`config.mk`:
```
export PLATFORM = ihp-sg13g2
export DESIGN_NAME = vga_dither_out
export DESIGN_NICKNAME = d
export VERILOG_FILES = /design/src/rtl/vga_out_pkg.sv /design/src/rtl/dither_channel.sv /design/src/rtl/vga_dither_out.sv
export SDC_FILE = /design/constraint.sdc
export NUM_CORES = 1
export LEC_CHECK = 0
export BUFFER_PORTS_ARGS = -buffer_cell sg13g2_buf_2
export CAP_MARGIN = 5
export CORE_MARGIN = 25
export CORE_UTILIZATION = 40
export CTS_CLUSTER_SIZE = 6
export DETAILED_ROUTE_END_ITERATION = 16
export HOLD_SLACK_MARGIN = 0.02
export PLACE_DENSITY_LB_ADDON = 0.1
export SLEW_MARGIN = 30
export SYNTH_ARGS = -nofsm -noshare
export SYNTH_HDL_FRONTEND = slang
export SYNTH_HIERARCHICAL = 1
export SYNTH_SLANG_ARGS = --single-unit
```
`constraint.sdc`:
```
create_clock -name CLK_VIDEO -period 1.91 [get_ports CLK_VIDEO]
set_input_delay 0.2865 -clock CLK_VIDEO [delete_from_list [all_inputs] [get_ports CLK_VIDEO]]
set_output_delay 0.2865 -clock CLK_VIDEO [all_outputs]
set_load 0.01 [all_outputs]
```
`src/rtl/vga_out_pkg.sv`:
```
// vga_out_pkg
//   Shared constants for the VGA output stage.
//   - BAYER_2X2  : 2x2 ordered-dither levels, indexed by {py,px} -> {0,2,3,1}
//   - DSHIFT     : threshold scale exponent for the default widths
//   - OUT_W_ZX1 / OUT_W_NZX1 : per-build default output widths
//   - bayer_lvl(): look up the unscaled dither level for a phase index
package vga_out_pkg;

  localparam int IN_W_DEF   = 8;
  localparam int OUT_W_ZX1  = 3;
  localparam int OUT_W_NZX1 = 6;
  localparam int DSHIFT     = IN_W_DEF - OUT_W_ZX1 - 2;

  // Packed so that entry i lives in bits [2*i +: 2]: idx0=0, idx1=2, idx2=3, idx3=1.
  localparam logic [7:0] BAYER_2X2 = {2'd1, 2'd3, 2'd2, 2'd0};

  function automatic logic [1:0] bayer_lvl(input logic [1:0] idx);
    bayer_lvl = BAYER_2X2[{idx, 1'b0} +: 2];
  endfunction

endpackage

```
`src/rtl/dither_channel.sv`:
```
// dither_channel
//   One colour channel of the output ditherer: add threshold, saturate,
//   truncate to OUT_W bits, and force black while DE is low.
//   Ports:
//     pix_i [IN_W]  colour sample (S1 register)
//     thr_i [IN_W]  already-scaled threshold (0 when dithering is off)
//     de_i          delayed DE; 0 blanks the output
//     val_o [OUT_W] reduced colour (registered by the caller)
module dither_channel
  import vga_out_pkg::*;
#(
  parameter int IN_W  = IN_W_DEF,
  parameter int OUT_W = OUT_W_ZX1
) (
  input  logic [IN_W-1:0]  pix_i,
  input  logic [IN_W-1:0]  thr_i,
  input  logic             de_i,
  output logic [OUT_W-1:0] val_o
);

  logic [IN_W:0]   sum_s;
  logic [IN_W-1:0] sat_s;

  // Add with carry, clamp on overflow, keep the top OUT_W bits, blank outside DE.
  always_comb begin
    sum_s = {1'b0, pix_i} + {1'b0, thr_i};
    if (sum_s[IN_W]) begin
      sat_s = {IN_W{1'b1}};
    end else begin
      sat_s = sum_s[IN_W-1:0];
    end
    if (de_i) begin
      val_o = sat_s[IN_W-1 -: OUT_W];
    end else begin
      val_o = {OUT_W{1'b0}};
    end
  end

endmodule

```
`src/rtl/vga_dither_out.sv`:
```
// vga_dither_out
//   Final VGA output stage: 2x2 ordered dithering of 8-bit R/G/B down to
//   OUT_W bits per channel, optional frame-alternating matrix phase, and
//   sync/DE delayed to match the two-stage colour pipeline.
//   Ports:
//     CLK_VIDEO, reset         video clock, synchronous active-high reset
//     ce_pix                   pixel enable; all state advances only on it
//     r_in/g_in/b_in [IN_W]    colour after OSD overlay
//     hs_in/vs_in/de_in        positive syncs and active-video enable
//     dither_en                0 = plain truncation
//     temporal_en              1 = invert matrix phase on odd frames
//     r_out/g_out/b_out [OUT_W] dithered colour (2 enables latency)
//     hs_out/vs_out/de_out     syncs/DE delayed by 2 enables
//     ce_out                   ce_pix delayed one clock
module vga_dither_out
  import vga_out_pkg::*;
#(
  parameter int IN_W  = IN_W_DEF,
  parameter int OUT_W = OUT_W_ZX1
) (
  input  logic             CLK_VIDEO,
  input  logic             reset,
  input  logic             ce_pix,
  input  logic [IN_W-1:0]  r_in,
  input  logic [IN_W-1:0]  g_in,
  input  logic [IN_W-1:0]  b_in,
  input  logic             hs_in,
  input  logic             vs_in,
  input  logic             de_in,
  input  logic             dither_en,
  input  logic             temporal_en,
  output logic [OUT_W-1:0] r_out,
  output logic [OUT_W-1:0] g_out,
  output logic [OUT_W-1:0] b_out,
  output logic             hs_out,
  output logic             vs_out,
  output logic             de_out,
  output logic             ce_out
);

  localparam int THR_SHIFT = IN_W - OUT_W - 2;

  // Phase and edge-detect state
  logic hs_prev_q, vs_prev_q, de_prev_q;
  logic xp_q, yp_q, fp_q;
  logic xp_d, yp_d, fp_d;

  // Stage 1
  logic [IN_W-1:0] r_s1_q, g_s1_q, b_s1_q, thr_s1_q;
  logic            hs_s1_q, vs_s1_q, de_s1_q;

  // Stage 2 / outputs
  logic [OUT_W-1:0] r_q, g_q, b_q;
  logic             hs_q, vs_q, de_q, ce_q;

  // Combinational
  logic             de_rise_s, hs_rise_s, vs_rise_s;
  logic             xp_cur_s, px_s, py_s, tflip_s;
  logic [IN_W-1:0]  thr_s;
  logic [OUT_W-1:0] r_s, g_s, b_s;

  // Next phase values and the threshold for the pixel presented this enable.
  // The current pixel uses the already-updated y/f parities and an x parity
  // that is forced to 0 on the first pixel of a DE run.
  always_comb begin
    de_rise_s = de_in & ~de_prev_q;
    hs_rise_s = hs_in & ~hs_prev_q;
    vs_rise_s = vs_in & ~vs_prev_q;

    fp_d = fp_q ^ vs_rise_s;

    // A frame start overrides a coincident line start.
    if (vs_rise_s) begin
      yp_d = 1'b0;
    end else if (hs_rise_s) begin
      yp_d = ~yp_q;
    end else begin
      yp_d = yp_q;
    end

    if (de_rise_s) begin
      xp_cur_s = 1'b0;
    end else begin
      xp_cur_s = xp_q;
    end

    if (de_in) begin
      xp_d = ~xp_cur_s;
    end else begin
      xp_d = xp_q;
    end

    tflip_s = temporal_en & fp_d;
    px_s    = xp_cur_s ^ tflip_s;
    py_s    = yp_d ^ tflip_s;

    if (dither_en) begin
      thr_s = {{(IN_W-2){1'b0}}, bayer_lvl({py_s, px_s})} << THR_SHIFT;
    end else begin
      thr_s = {IN_W{1'b0}};
    end
  end

  dither_channel #(.IN_W(IN_W), .OUT_W(OUT_W)) u_ch_r (
    .pix_i (r_s1_q),
    .thr_i (thr_s1_q),
    .de_i  (de_s1_q),
    .val_o (r_s)
  );

  dither_channel #(.IN_W(IN_W), .OUT_W(OUT_W)) u_ch_g (
    .pix_i (g_s1_q),
    .thr_i (thr_s1_q),
    .de_i  (de_s1_q),
    .val_o (g_s)
  );

  dither_channel #(.IN_W(IN_W), .OUT_W(OUT_W)) u_ch_b (
    .pix_i (b_s1_q),
    .thr_i (thr_s1_q),
    .de_i  (de_s1_q),
    .val_o (b_s)
  );

  // Phase tracking plus the two pipeline stages, all gated by ce_pix.
  always_ff @(posedge CLK_VIDEO) begin
    if (reset) begin
      hs_prev_q <= 1'b0;
      vs_prev_q <= 1'b0;
      de_prev_q <= 1'b0;
      xp_q      <= 1'b0;
      yp_q      <= 1'b0;
      fp_q      <= 1'b0;
      r_s1_q    <= {IN_W{1'b0}};
      g_s1_q    <= {IN_W{1'b0}};
      b_s1_q    <= {IN_W{1'b0}};
      thr_s1_q  <= {IN_W{1'b0}};
      hs_s1_q   <= 1'b0;
      vs_s1_q   <= 1'b0;
      de_s1_q   <= 1'b0;
      r_q       <= {OUT_W{1'b0}};
      g_q       <= {OUT_W{1'b0}};
      b_q       <= {OUT_W{1'b0}};
      hs_q      <= 1'b0;
      vs_q      <= 1'b0;
      de_q      <= 1'b0;
    end else if (ce_pix) begin
      hs_prev_q <= hs_in;
      vs_prev_q <= vs_in;
      de_prev_q <= de_in;
      xp_q      <= xp_d;
      yp_q      <= yp_d;
      fp_q      <= fp_d;
      r_s1_q    <= r_in;
      g_s1_q    <= g_in;
      b_s1_q    <= b_in;
      thr_s1_q  <= thr_s;
      hs_s1_q   <= hs_in;
      vs_s1_q   <= vs_in;
      de_s1_q   <= de_in;
      r_q       <= r_s;
      g_q       <= g_s;
      b_q       <= b_s;
      hs_q      <= hs_s1_q;
      vs_q      <= vs_s1_q;
      de_q      <= de_s1_q;
    end else begin
      hs_prev_q <= hs_prev_q;
      vs_prev_q <= vs_prev_q;
      de_prev_q <= de_prev_q;
      xp_q      <= xp_q;
      yp_q      <= yp_q;
      fp_q      <= fp_q;
      r_s1_q    <= r_s1_q;
      g_s1_q    <= g_s1_q;
      b_s1_q    <= b_s1_q;
      thr_s1_q  <= thr_s1_q;
      hs_s1_q   <= hs_s1_q;
      vs_s1_q   <= vs_s1_q;
      de_s1_q   <= de_s1_q;
      r_q       <= r_q;
      g_q       <= g_q;
      b_q       <= b_q;
      hs_q      <= hs_q;
      vs_q      <= vs_q;
      de_q      <= de_q;
    end
  end

  // Pixel-enable echo so downstream samples S2 one clock after it settles.
  always_ff @(posedge CLK_VIDEO) begin
    if (reset) begin
      ce_q <= 1'b0;
    end else begin
      ce_q <= ce_pix;
    end
  end

  assign r_out  = r_q;
  assign g_out  = g_q;
  assign b_out  = b_q;
  assign hs_out = hs_q;
  assign vs_out = vs_q;
  assign de_out = de_q;
  assign ce_out = ce_q;

endmodule

```
==> Word level (Yosys, flattened, before mapping) <==
Cells that the tools add are included.
Widths: inputs -> output; s select.
{ "word_totals": {"inputBits": 32, "wordCells": 44, "out_inout_bits": 13, "regBits": 51} }
{ "op_classes": {"reduce_logical": 1, "add_sub_neg": 3, "shifts": 1, "bitwise": 12, "muxes": 10} }
{ "ops": {"columns": ["op", "n"], "rows": [
  ["$add 8x8->9", 3],
  ["$mux 8", 3],
  ["$mux 3", 3],
  ["$shiftx 8x4->2 const A", 1],
  ["$mux 5", 1],
  ["$not 1->1", 5],
  ["$and 1x1->1", 4],
  ["$mux 1", 3],
  ["$xor 1x1->1", 3],
  ["$reduce_and 2->1", 1]
]} }

==> Depth between registers and ports, before layout <==
Gate-level depths: netlist of the first run.
{ "logic_depth": {"ltp_word": 7, "mapped_depth": 9, "mapped_depth_nobuf": 9} }

==> Hierarchy <==
The synthesis of the first run kept the hierarchy.
{ "modules_own_cells": {"columns": ["mod", "cells_per_inst", "seq_area_each_um2", "n_inst", "area_per_inst_um2"], "rows": [
  ["vga_dither_out", 213, 2204.5, 1, 3656.0],
  ["dither_channel", 45, 0.0, 3, 444.5]
]} }

==> Worst setup path before layout of the first run <==
OpenSTA, ideal clock, no wires.
{ "synth_timing": {"path_kind": "register -> register", "start": "reg thr_s1_q[3]", "end": "reg b_q[1], in the netlist b_out[1]", "required_ns": 1.784, "setup_slack_ns": 0.658, "setup_ns": 0.126, "stages_incl_launch_ff": 8, "arrival_time_ns": 1.126, "path_buffers": 0, "path_cell_list": "dfrbpq_1 and2_1 a221oi_1 a221oi_1 mux2_1 nor3_2 nand2_1 a21oi_1"} }
{ "synth_between": {"elab_chain_len": 3} }
{ "synth_lines": {"columns": ["element", "line_no", "text"], "rows": [
  ["start: declaration", "vga_dither_out.sv:49", "logic [IN_W-1:0] r_s1_q, g_s1_q, b_s1_q, thr_s1_q;"],
  ["start signal: assignment", "vga_dither_out.sv:137", "thr_s1_q <= {IN_W{1'b0}};"],
  ["start signal: assignment", "vga_dither_out.sv:157", "thr_s1_q <= thr_s;"],
  ["start signal: assignment", "vga_dither_out.sv:177", "thr_s1_q <= thr_s1_q;"],
  ["$add 8x8->9", "dither_channel.sv:26", "sum_s = {1'b0, pix_i} + {1'b0, thr_i};"],
  ["$mux 8", "dither_channel.sv:27", "if (sum_s[IN_W]) begin"],
  ["$mux 3", "dither_channel.sv:32", "if (de_i) begin"],
  ["net b_s[1]", "vga_dither_out.sv:60", "logic [OUT_W-1:0] r_s, g_s, b_s;"],
  ["end signal: assignment", "vga_dither_out.sv:143", "b_q <= {OUT_W{1'b0}};"],
  ["end signal: assignment", "vga_dither_out.sv:163", "b_q <= b_s;"],
  ["end signal: assignment", "vga_dither_out.sv:183", "b_q <= b_q;"],
  ["end: declaration", "vga_dither_out.sv:53", "logic [OUT_W-1:0] r_q, g_q, b_q;"]
]} }
The timed path passes the listed nets, and every way through them passes these cells.
A chain may end at the register's enable or synchronous reset.

==> Worst setup path in the final report of the first run <==
{ "layout_timing": {"start": "reg thr_s1_q[4]", "end": "reg b_q[1], in the netlist b_out[1]"} }
The elaborated chain is that of the path after synthesis.

==> flow_summary_export.csv, run 1 <==
group,metric,value,unit
finish,fillCellCount,755,
sta,skew,8.11,ps
flow_run,maxCapViolCount,0,
sta,fin_crit,1500,ps
logic_synthesis,ys_warn_count,6,
floorplan,rows,29,
logic_synthesis,netlist_area,0.00499,sq mm
sta,drv_fanout,0,
placed_design,post-dp-hpwl,7390,um
worst_setup_path,arrival,1610,ps
sta,setup_viol_count_final,0,
grt,first_global_vias,2559,
cts,postCtsSetupBuffers,0,
floorplan,die_y,162,um
min_path,hold_depth,2,
detailed_routing,dr.pass1.iters,4,
detailed_routing,wirelength_metal2,5650,um
min_path,min_path_type,"in -> reg",
finish,drive_gt1_frac,0.106,
cts,cts_resized,0,
floorplan,tap_cells,0,
worst_setup_path,startpoint_type,"flop",
floorplan,ios,45,
sta,fin_setup_tns,0,ps
cts,h-tree-depth,3,
finish,diodes,0,
logic_synthesis,synthTopCellsByCount,"a21oi_1 (59), nand2_1 (51), nand2b_1 (48), dfrbpq_1 (45), o21ai_1 (27)",
grt,grt-ovfl-total,0,
cts,cts_made_buffers,9,
logic_synthesis,postSynthCellCount,348,
cts,cts_tree,"done",
finish,final_cells,526,
floorplan,die_x,162,um
cts,cts.hold.buffers_added,0,
worst_setup_path,critPathRequiredTime,2020,ps
logic_synthesis,syn_avg_cell_area,14.3,sq um
detailed_routing,drc_errors,0,
outcome,outcome,"completed",
worst_setup_path,regToRegSetupSlack,410,ps
cts,clockRootBuffer,"buf_4",
detailed_routing,route.metal3.wl,3500,um
logic_synthesis,ys_seq_area_frac,0.442,
detailed_routing,route.vias.total,2530,
worst_setup_path,worstPathMaxFanout,8,
grt,grt_usage,0.0495,
placed_design,globalplace.congestion,0.493,
worst_setup_path,timing.reg2reg.worst_path_depth,7,
logic_synthesis,synth_ff_type,"dfrbpq_1",
worst_setup_path,crit_type,"reg -> reg",
finish,fin_util,0.528,
worst_setup_path,critPathCaptureType,"flop",
finish,area_growth,28.6,%
power,p_leak,368,nW
sta,fmax,668,MHz
sta,slew_viol_final,0,
sta,tightest_slew,440,ps
grt,antenna_found_initial,0,
detailed_routing,wire_per_inst,17.6,um
sta,rsz0062_at_grt,"no",
power,ir_drop,0.00375,V
grt,grt_max_degree,9,
logic_synthesis,synth_top_area_frac,0.442,
detailed_routing,drt_iter0_drc,125,
logic_synthesis,yosysTopAreaCell,"dfrbpq_1",
cts,cts_max_path_buffers,2,
finish,finalNetCount,557,
cts,clk_latency,230,ps
detailed_routing,routed_wl,9270,um
placed_design,io_buffer_count,44,
placed_design,dp_cells,514,
power,power_per_cell_area,304,mW/mm^2
logic_synthesis,yosysMostFrequentCell,"a21oi_1",
sta,hold_violations,0,
sta,maxSlewHeadroom,0.824,
floorplan,start_util,0.411,
cts,cts.sinks,45,
sta,whs,219,ps
grt,grt_pass1_wl,14900,um
detailed_routing,via_per_inst,4.81,
logic_synthesis,ys_ff_latch,45,
sta,setup_ws,413,ps
floorplan,core_area,0.0122,sq mm
sta,period_share,0.784,
floorplan,die_area,0.0261,sq mm
logic_synthesis,synth_cell_type_count,29,
cts,path_clk_slew,50,ps
logic_synthesis,synth_area_leaders,"dfrbpq_1 (44%), a21oi_1 (11%), nand2b_1 (8.7%), nand2_1 (7.4%), o21ai_1 (4.9%)",
detailed_routing,dr_wl_metal4,123,um
placed_design,place_ws,454,ps
detailed_routing,antenna_left,0,
[through the flow]
| step | power (mW) | area [sq um] |
|---|---|---|
| after floorplan | 1.50 | 5820 |
| after global placement | 1.55 | 6270 |
| after detailed placement | 1.56 | 6270 |
| after CTS | 1.96 | 6420 |
| after global routing | 2.04 | 6420 |
| final | 1.95 | 6420 |
[cells by family after synthesis]
kind of cell    share of synthesized area
simple gates                        0.287
compound gates                      0.195
flops                               0.442
buf+inv                            0.0378
mux                                0.0218
xor+xnor                           0.0145
other cells                       0.00291
[cell usage in the layout (no fill, tap or decap), types with 2 or more instances in the layout]
cell,count
and2_1,9
nor3_2,3
and3_1,6
nand3b_1,2
tielo,72
xnor2_1,4
o21ai_1,27
buf_2,44
a22oi_1,3
or3_1,5
nor4_1,3
nand3_1,2
nand2b_1,48
nor2_1,11
dfrbpq_1,45
nor3_1,9
a21oi_1,59
or2_1,6
nor2b_1,4
nand2_1,51
mux2_1,6
tiehi,45
inv_1,18
buf_1,21
a221oi_1,10
buf_4,9
[state kept, by name (all words and copies together), names as in the netlist]
register and count:
de_s1_q 1, r_s1_q 8, yp_q 1, vs_out 1, b_s1_q 8, fp_q 1
hs_s1_q 1, g_s1_q 8, ce_out 1, thr_s1_q 2, xp_q 1, b_out 3
r_out 3, vs_s1_q 1, g_out 3, hs_out 1, de_out 1
[report_power, final]
group | internal [mW] | total [mW] | switching (mW)
Clock | 0.178 | 0.402 | 0.223
Combinational | 0.0899 | 0.202 | 0.112
Sequential | 1.32 | 1.34 | 0.0243
[final cells by class]
class / count / area, sq um / share of cell area
flip-flops and latches: 45 / 2200 / 0.344
repair buffers: 65 / 552 / 0.0860
multi-input cells: 272 / 2580 / 0.402
tie cells: 117 / 849 / 0.132
inverters: 15 / 81.6 / 0.0127
clock inverters: 3 / 16.3 / 0.00255
clock buffers: 9 / 131 / 0.0204
[final timing paths]
path,startpoint,end
max,thr_s1_q[4],b_out[1]
max reg2reg,thr_s1_q[4],b_out[1]
min reg2reg,b_out[1],b_out[1]
min,reset,de_out
[worst max-delay path, cell delays in order, from the launching register on]
cell,delay [ps]
dfrbpq_1,240
buf_1,170
a221oi_1,120
a221oi_1,380
mux2_1,250
nor3_2,90
nand2_1,70
a21oi_1,60
[routing by layer]
metal | global-route usage | vias up | share of wire
Metal1 | - | 1470 | -
Metal2 | 0.136 | 1027 | 0.61
Metal3 | 0.0694 | 33 | 0.38
Metal4 | 0.000347 | 0 | 0.013
Metal5 | 0 | - | 0
No activity file was read; power rests on OpenSTA's default activity.
==> inputs of run 2 (changes only) <==
- clock period: 1.91 -> 1.5 ns (I/O delays scaled with it)
==> flow_summary_export.csv, run 2 (synthesis gave the netlist of run 1 again) <==
group,metric,value,unit
detailed_routing,dr_wl_metal4,186,um
cts,cts_tree,"done",
finish,final_common_cell,"tielo",
grt,first_global_vias,2645,
finish,finalNetCount,563,
grt,antenna_found_initial,0,
grt,grt_max_degree,9,
flow_run,maxCapViolCount,0,
worst_setup_path,arrival,1410,ps
cts,clockRootBuffer,"buf_4",
finish,fillCellCount,737,
detailed_routing,wirelength_metal2,5610,um
cts,h-tree-depth,3,
sta,rsz0062_at_grt,"no",
placed_design,post-dp-hpwl,7570,um
min_path,min_path_type,"in -> reg",
sta,tightest_slew,263,ps
outcome,outcome,"completed",
detailed_routing,wire_per_inst,17.7,um
sta,fmax,762,MHz
floorplan,die_x,162,um
floorplan,ios,45,
detailed_routing,dr.pass1.iters,4,
cts,clk_latency,220,ps
sta,hold_violations,0,
worst_setup_path,cpMostUsedCell,"a221oi_1",
sta,drv_fanout,0,
sta,slew_viol_final,0,
grt,grt_pass1_wl,15600,um
placed_design,globalplace.congestion,0.493,
finish,final_area,0.00646,sq mm
placed_design,io_buffer_count,44,
worst_setup_path,critPathRequiredTime,1600,ps
detailed_routing,drc_errors,0,
worst_setup_path,reg2reg_from,"thr_s1_q[3]",
floorplan,start_util,0.411,
detailed_routing,antenna_left,0,
worst_setup_path,slowest_stage,"dfrbpq_1",
floorplan,die_y,162,um
finish,diodes,0,
power,ir_drop,0.00396,V
sta,setup_viol_count_final,0,
worst_setup_path,crit_type,"reg -> reg",
placed_design,place_ws,209,ps
worst_setup_path,worstPathMaxFanout,7,
cts,cts.hold.buffers_added,0,
placed_design,placed_area,0.00632,sq mm
worst_setup_path,r2r-end,"g_out[1]",
floorplan,rows,29,
sta,skew,2.82,ps
sta,fin_setup_tns,0,ps
detailed_routing,route.metal3.wl,3630,um
finish,area_growth,29.5,%
worst_setup_path,crit_path_end,"g_out[1]",
floorplan,core_area,0.0122,sq mm
detailed_routing,route.vias.total,2605,
cts,cts_resized,0,
worst_setup_path,startpoint_type,"flop",
sta,fin_crit,1310,ps
cts,path_clk_slew,50,ps
power,p_leak,370,nW
grt,grt-ovfl-total,0,
detailed_routing,highest_layer,"Metal5",
cts,cts_max_path_buffers,2,
worst_setup_path,critPathCaptureType,"flop",
sta,setup_ws,187,ps
power,power_per_cell_area,384,mW/mm^2
floorplan,die_area,0.0261,sq mm
detailed_routing,via_per_inst,4.90,
finish,reg.largest.list,"b_s1_q (8), g_s1_q (8), r_s1_q (8)",
cts,postCtsSetupBuffers,0,
worst_setup_path,cp_cell_sequence,"and2_1 -> a221oi_1 -> a221oi_1 -> buf_1 -> mux2_1 -> nor3_2 -> nand2_1 -> a21oi_1",
floorplan,tap_cells,0,
cts,cts.sinks,45,
worst_setup_path,regToRegSetupSlack,190,ps
sta,period_share,0.875,
grt,grt_usage,0.0513,
sta,maxSlewHeadroom,0.895,
detailed_routing,drt_iter0_drc,124,
finish,drive_gt1_frac,0.109,
cts,cts_made_buffers,9,
worst_setup_path,slowest_delay,230,ps
finish,layout_common_cells,"tielo (72), a21oi_1 (59), nand2_1 (51)",
worst_setup_path,timing.reg2reg.worst_path_depth,8,
detailed_routing,routed_wl,9430,um
worst_setup_path,cp-startpoint,"thr_s1_q[3]",
[run 2: cell types whose count changed in the layout (fill, tap and decap cells not counted)]
| cell | before | now |
|---|---|---|
| buf_2 | 44 | 46 |
| buf_1 | 21 | 25 |
[run 2: critical path, delay by kind of cell (launching register included)]
family | cells | cell delay [ps]
and+or+nand+nor | 3 | 270
DFF | 1 | 230
muxes | 1 | 140
AOI/OAI and AO/OA | 3 | 410
buffers and inverters | 1 | 130
[run 2: where the power goes]
part | total (mW) | switching, mW | internal (mW)
clock | 0.510 | 0.282 | 0.227
sequential | 1.71 | 0.0318 | 1.68
combinational | 0.260 | 0.144 | 0.116
total | 2.48 | 0.458 | 2.02
[run 2: layer usage]
metal	GRT usage	vias to the layer above
Metal2	0.139	1077
Metal1	-	1489
Metal3	0.0738	37
Metal5	0	-
Metal4	0	2
[run 2: how the worst min path moves through the flow]
stage,start,endpoint,slack [ps],cells past startpoint
4_1_cts,reset,yp_q,140,2
5_1_grt,reset,yp_q,140,2
6_report,reset,yp_q,150,2
3_5_place_dp,r_out[2],r_out[2],300,2
3_3_place_gp,xp_q,xp_q,290,2
2_1_floorplan,xp_q,xp_q,270,2
[run 2: layout make-up]
cell class,count,area (sq um),area share
sequential,45,2200,0.341
timing repair buffer,71,599,0.0926
clock inverter,3,16.3,0.00253
multi-input combinational,272,2580,0.399
clock buffer,9,131,0.0202
tie,117,849,0.131
inverter,15,81.6,0.0126
[run 2: metrics by stage]
step           hold slack, ps  total power, mW  std cells   util
2_1_floorplan             275             1.91        463      -
3_3_place_gp              289             1.98        520  0.520
3_5_place_dp              296             1.99        520  0.520
4_1_cts                   136             2.51        532  0.532
5_1_grt                   135             2.60        532  0.532
6_report                  147             2.48        532  0.532
==> inputs of run 3 (changes only) <==
- clock period: 1.5 -> 1.25 ns (I/O delays scaled with it)
==> flow_summary_export.csv, run 3 (synthesis gave the netlist of run 1 again) <==
group,metric,value,unit
outcome,outcome,"finished with violations",
outcome,violations,"setup timing",
grt,first_global_vias,2701,
sta,rsz0062_at_grt,"yes",
cts,h-tree-depth,3,
worst_setup_path,worst-path-stages,8,
grt,grt_usage,0.0524,
cts,cts.sinks,45,
sta,setup_viol_count_final,2,
power,p_leak,359,nW
grt,grt_pass1_wl,15800,um
worst_setup_path,crit_buf_inv,1,
power,power_per_cell_area,460,mW/mm^2
sta,maxSlewHeadroom,0.910,
finish,reg.largest.list,"b_s1_q (8), g_s1_q (8), r_s1_q (8)",
sta,fin_crit,1270,ps
worst_setup_path,regToRegSetupSlack,-20,ps
cts,clk_latency,240,ps
floorplan,tap_cells,0,
min_path,hold_depth,3,
worst_setup_path,cp-startpoint,"thr_s1_q[3]",
worst_setup_path,slowest_delay,230,ps
min_path,min_path_type,"in -> reg",
placed_design,post-dp-hpwl,7460,um
worst_setup_path,critPathRequiredTime,1360,ps
worst_setup_path,crit_type,"reg -> reg",
floorplan,rows,29,
worst_setup_path,reg2reg_from,"thr_s1_q[3]",
worst_setup_path,crit_family,"compound AO/OA/AOI/OAI gates",
placed_design,globalplace.congestion,0.497,
sta,fin_setup_tns,-25.6,ps
sta,period_share,1.02,
sta,slew_viol_final,0,
placed_design,io_buffer_count,44,
finish,final_cells,546,
worst_setup_path,startpoint_type,"flop",
floorplan,die_y,162,um
worst_setup_path,timing.reg2reg.worst_path_depth,8,
finish,final_common_cell,"tielo",
detailed_routing,via_per_inst,4.85,
detailed_routing,drt_iter0_drc,132,
detailed_routing,wire_per_inst,17.3,um
grt,grt_max_degree,9,
floorplan,core_area,0.0122,sq mm
detailed_routing,drc_errors,0,
floorplan,die_x,162,um
grt,grt-ovfl-total,0,
grt,antenna_found_initial,0,
worst_setup_path,cp_cell_sequence,"and2_1 -> a221oi_1 -> a221oi_1 -> buf_1 -> mux2_1 -> nor3_2 -> nand2_1 -> a21oi_1",
worst_setup_path,arrival,1380,ps
detailed_routing,dr.pass1.iters,4,
worst_setup_path,r2r-end,"b_out[1]",
cts,cts_tree,"done",
sta,setup_ws,-20.3,ps
sta,drv_fanout,0,
finish,area_growth,32.2,%
cts,clockRootBuffer,"buf_4",
detailed_routing,route.vias.total,2646,
cts,path_clk_slew,50,ps
cts,cts_made_buffers,9,
placed_design,dp_cells,524,
floorplan,die_area,0.0261,sq mm
worst_setup_path,critPathCaptureType,"flop",
min_path,min_from,"b_in[4]",
sta,skew,7.94,ps
floorplan,ios,45,
cts,cts_max_path_buffers,2,
flow_run,maxCapViolCount,0,
sta,hold_violations,0,
sta,tightest_slew,226,ps
finish,drive_gt1_frac,0.125,
worst_setup_path,cpMostUsedCell,"a221oi_1",
finish,layout_common_cells,"tielo (72), a21oi_1 (59), buf_2 (52)",
worst_setup_path,worstPathMaxFanout,7,
floorplan,start_util,0.411,
sta,fmax,787,MHz
detailed_routing,antenna_left,0,
min_path,hold_end,"b_s1_q[4]",
power,ir_drop,0.00729,V
finish,diodes,0,
worst_setup_path,slowest_stage,"a221oi_1",
finish,finalNetCount,573,
detailed_routing,routed_wl,9470,um
==> run 3: cell types whose count changed in the layout (fill, tap and decap cells not counted) <==
| cell | change |
|---|---|
| dfrbpq_1 | -3 |
| buf_2 | +6 |
| buf_1 | +7 |
| dfrbpq_2 | +3 |
| buf_8 | +1 |
==> run 3: layout make-up <==
cell class                 instances  area [sq um]
clock buffer                      13           160
multi-input combinational        272          2580
tie                              117           849
timing repair buffer              81           699
clock inverter                     3          16.3
fill                             765          5560
sequential                        45          2210
inverter                          15          81.6
==> run 3: how the worst max path moves through the flow <==
| stage | to | slack [ps] |
|---|---|---|
| 2_1_floorplan | b_out[1] | 1 |
| 3_3_place_gp | g_out[1] | 40 |
| 3_5_place_dp | g_out[1] | -0.4 |
| 4_1_cts | b_out[1] | 1 |
| 5_1_grt | r_out[1] | -110 |
| 6_report | b_out[1] | -20 |
==> run 3: routing by layer <==
| metal | vias up | track usage | routed length, um |
|---|---|---|---|
| Metal4 | 4 | 0 | 105 |
| Metal3 | 30 | 0.0760 | 3690 |
| Metal1 | 1506 | - | - |
| Metal5 | - | 0 | 24 |
| Metal2 | 1106 | 0.141 | 5650 |
==> run 3: worst min-delay path: stages <==
cell and delay, ps:
buf_2 60, nand2_1 30, a21oi_1 50
==> run 3: per-stage QoR <==
stage	area (sq um)	setup slack, ps	total power, mW	utilization	hold WS (ps)
2_1_floorplan	5830	1.22	2.29	-	275
3_3_place_gp	6370	41.9	2.39	0.524	288
3_5_place_dp	6370	-0.358	2.39	0.524	296
4_1_cts	6550	1.37	3.06	0.539	109
5_1_grt	6600	-110	3.20	0.543	84.1
6_report	6600	-20.3	3.04	0.543	122
==> run 3: report_power, final <==
| group | internal [mW] | switching (mW) |
|---|---|---|
| Combinational | 0.148 | 0.174 |
| Clock | 0.308 | 0.351 |
| Sequential | 2.02 | 0.0372 |
==> run 3: repair_timing <==
action | in CTS | in global routing
pin swaps | 2 | 13
setup buffers | 1 | 5
hold buffers | 0 | 0
endpoints found under the setup margin | 1 | 6
gates resized for setup | 0 | 5
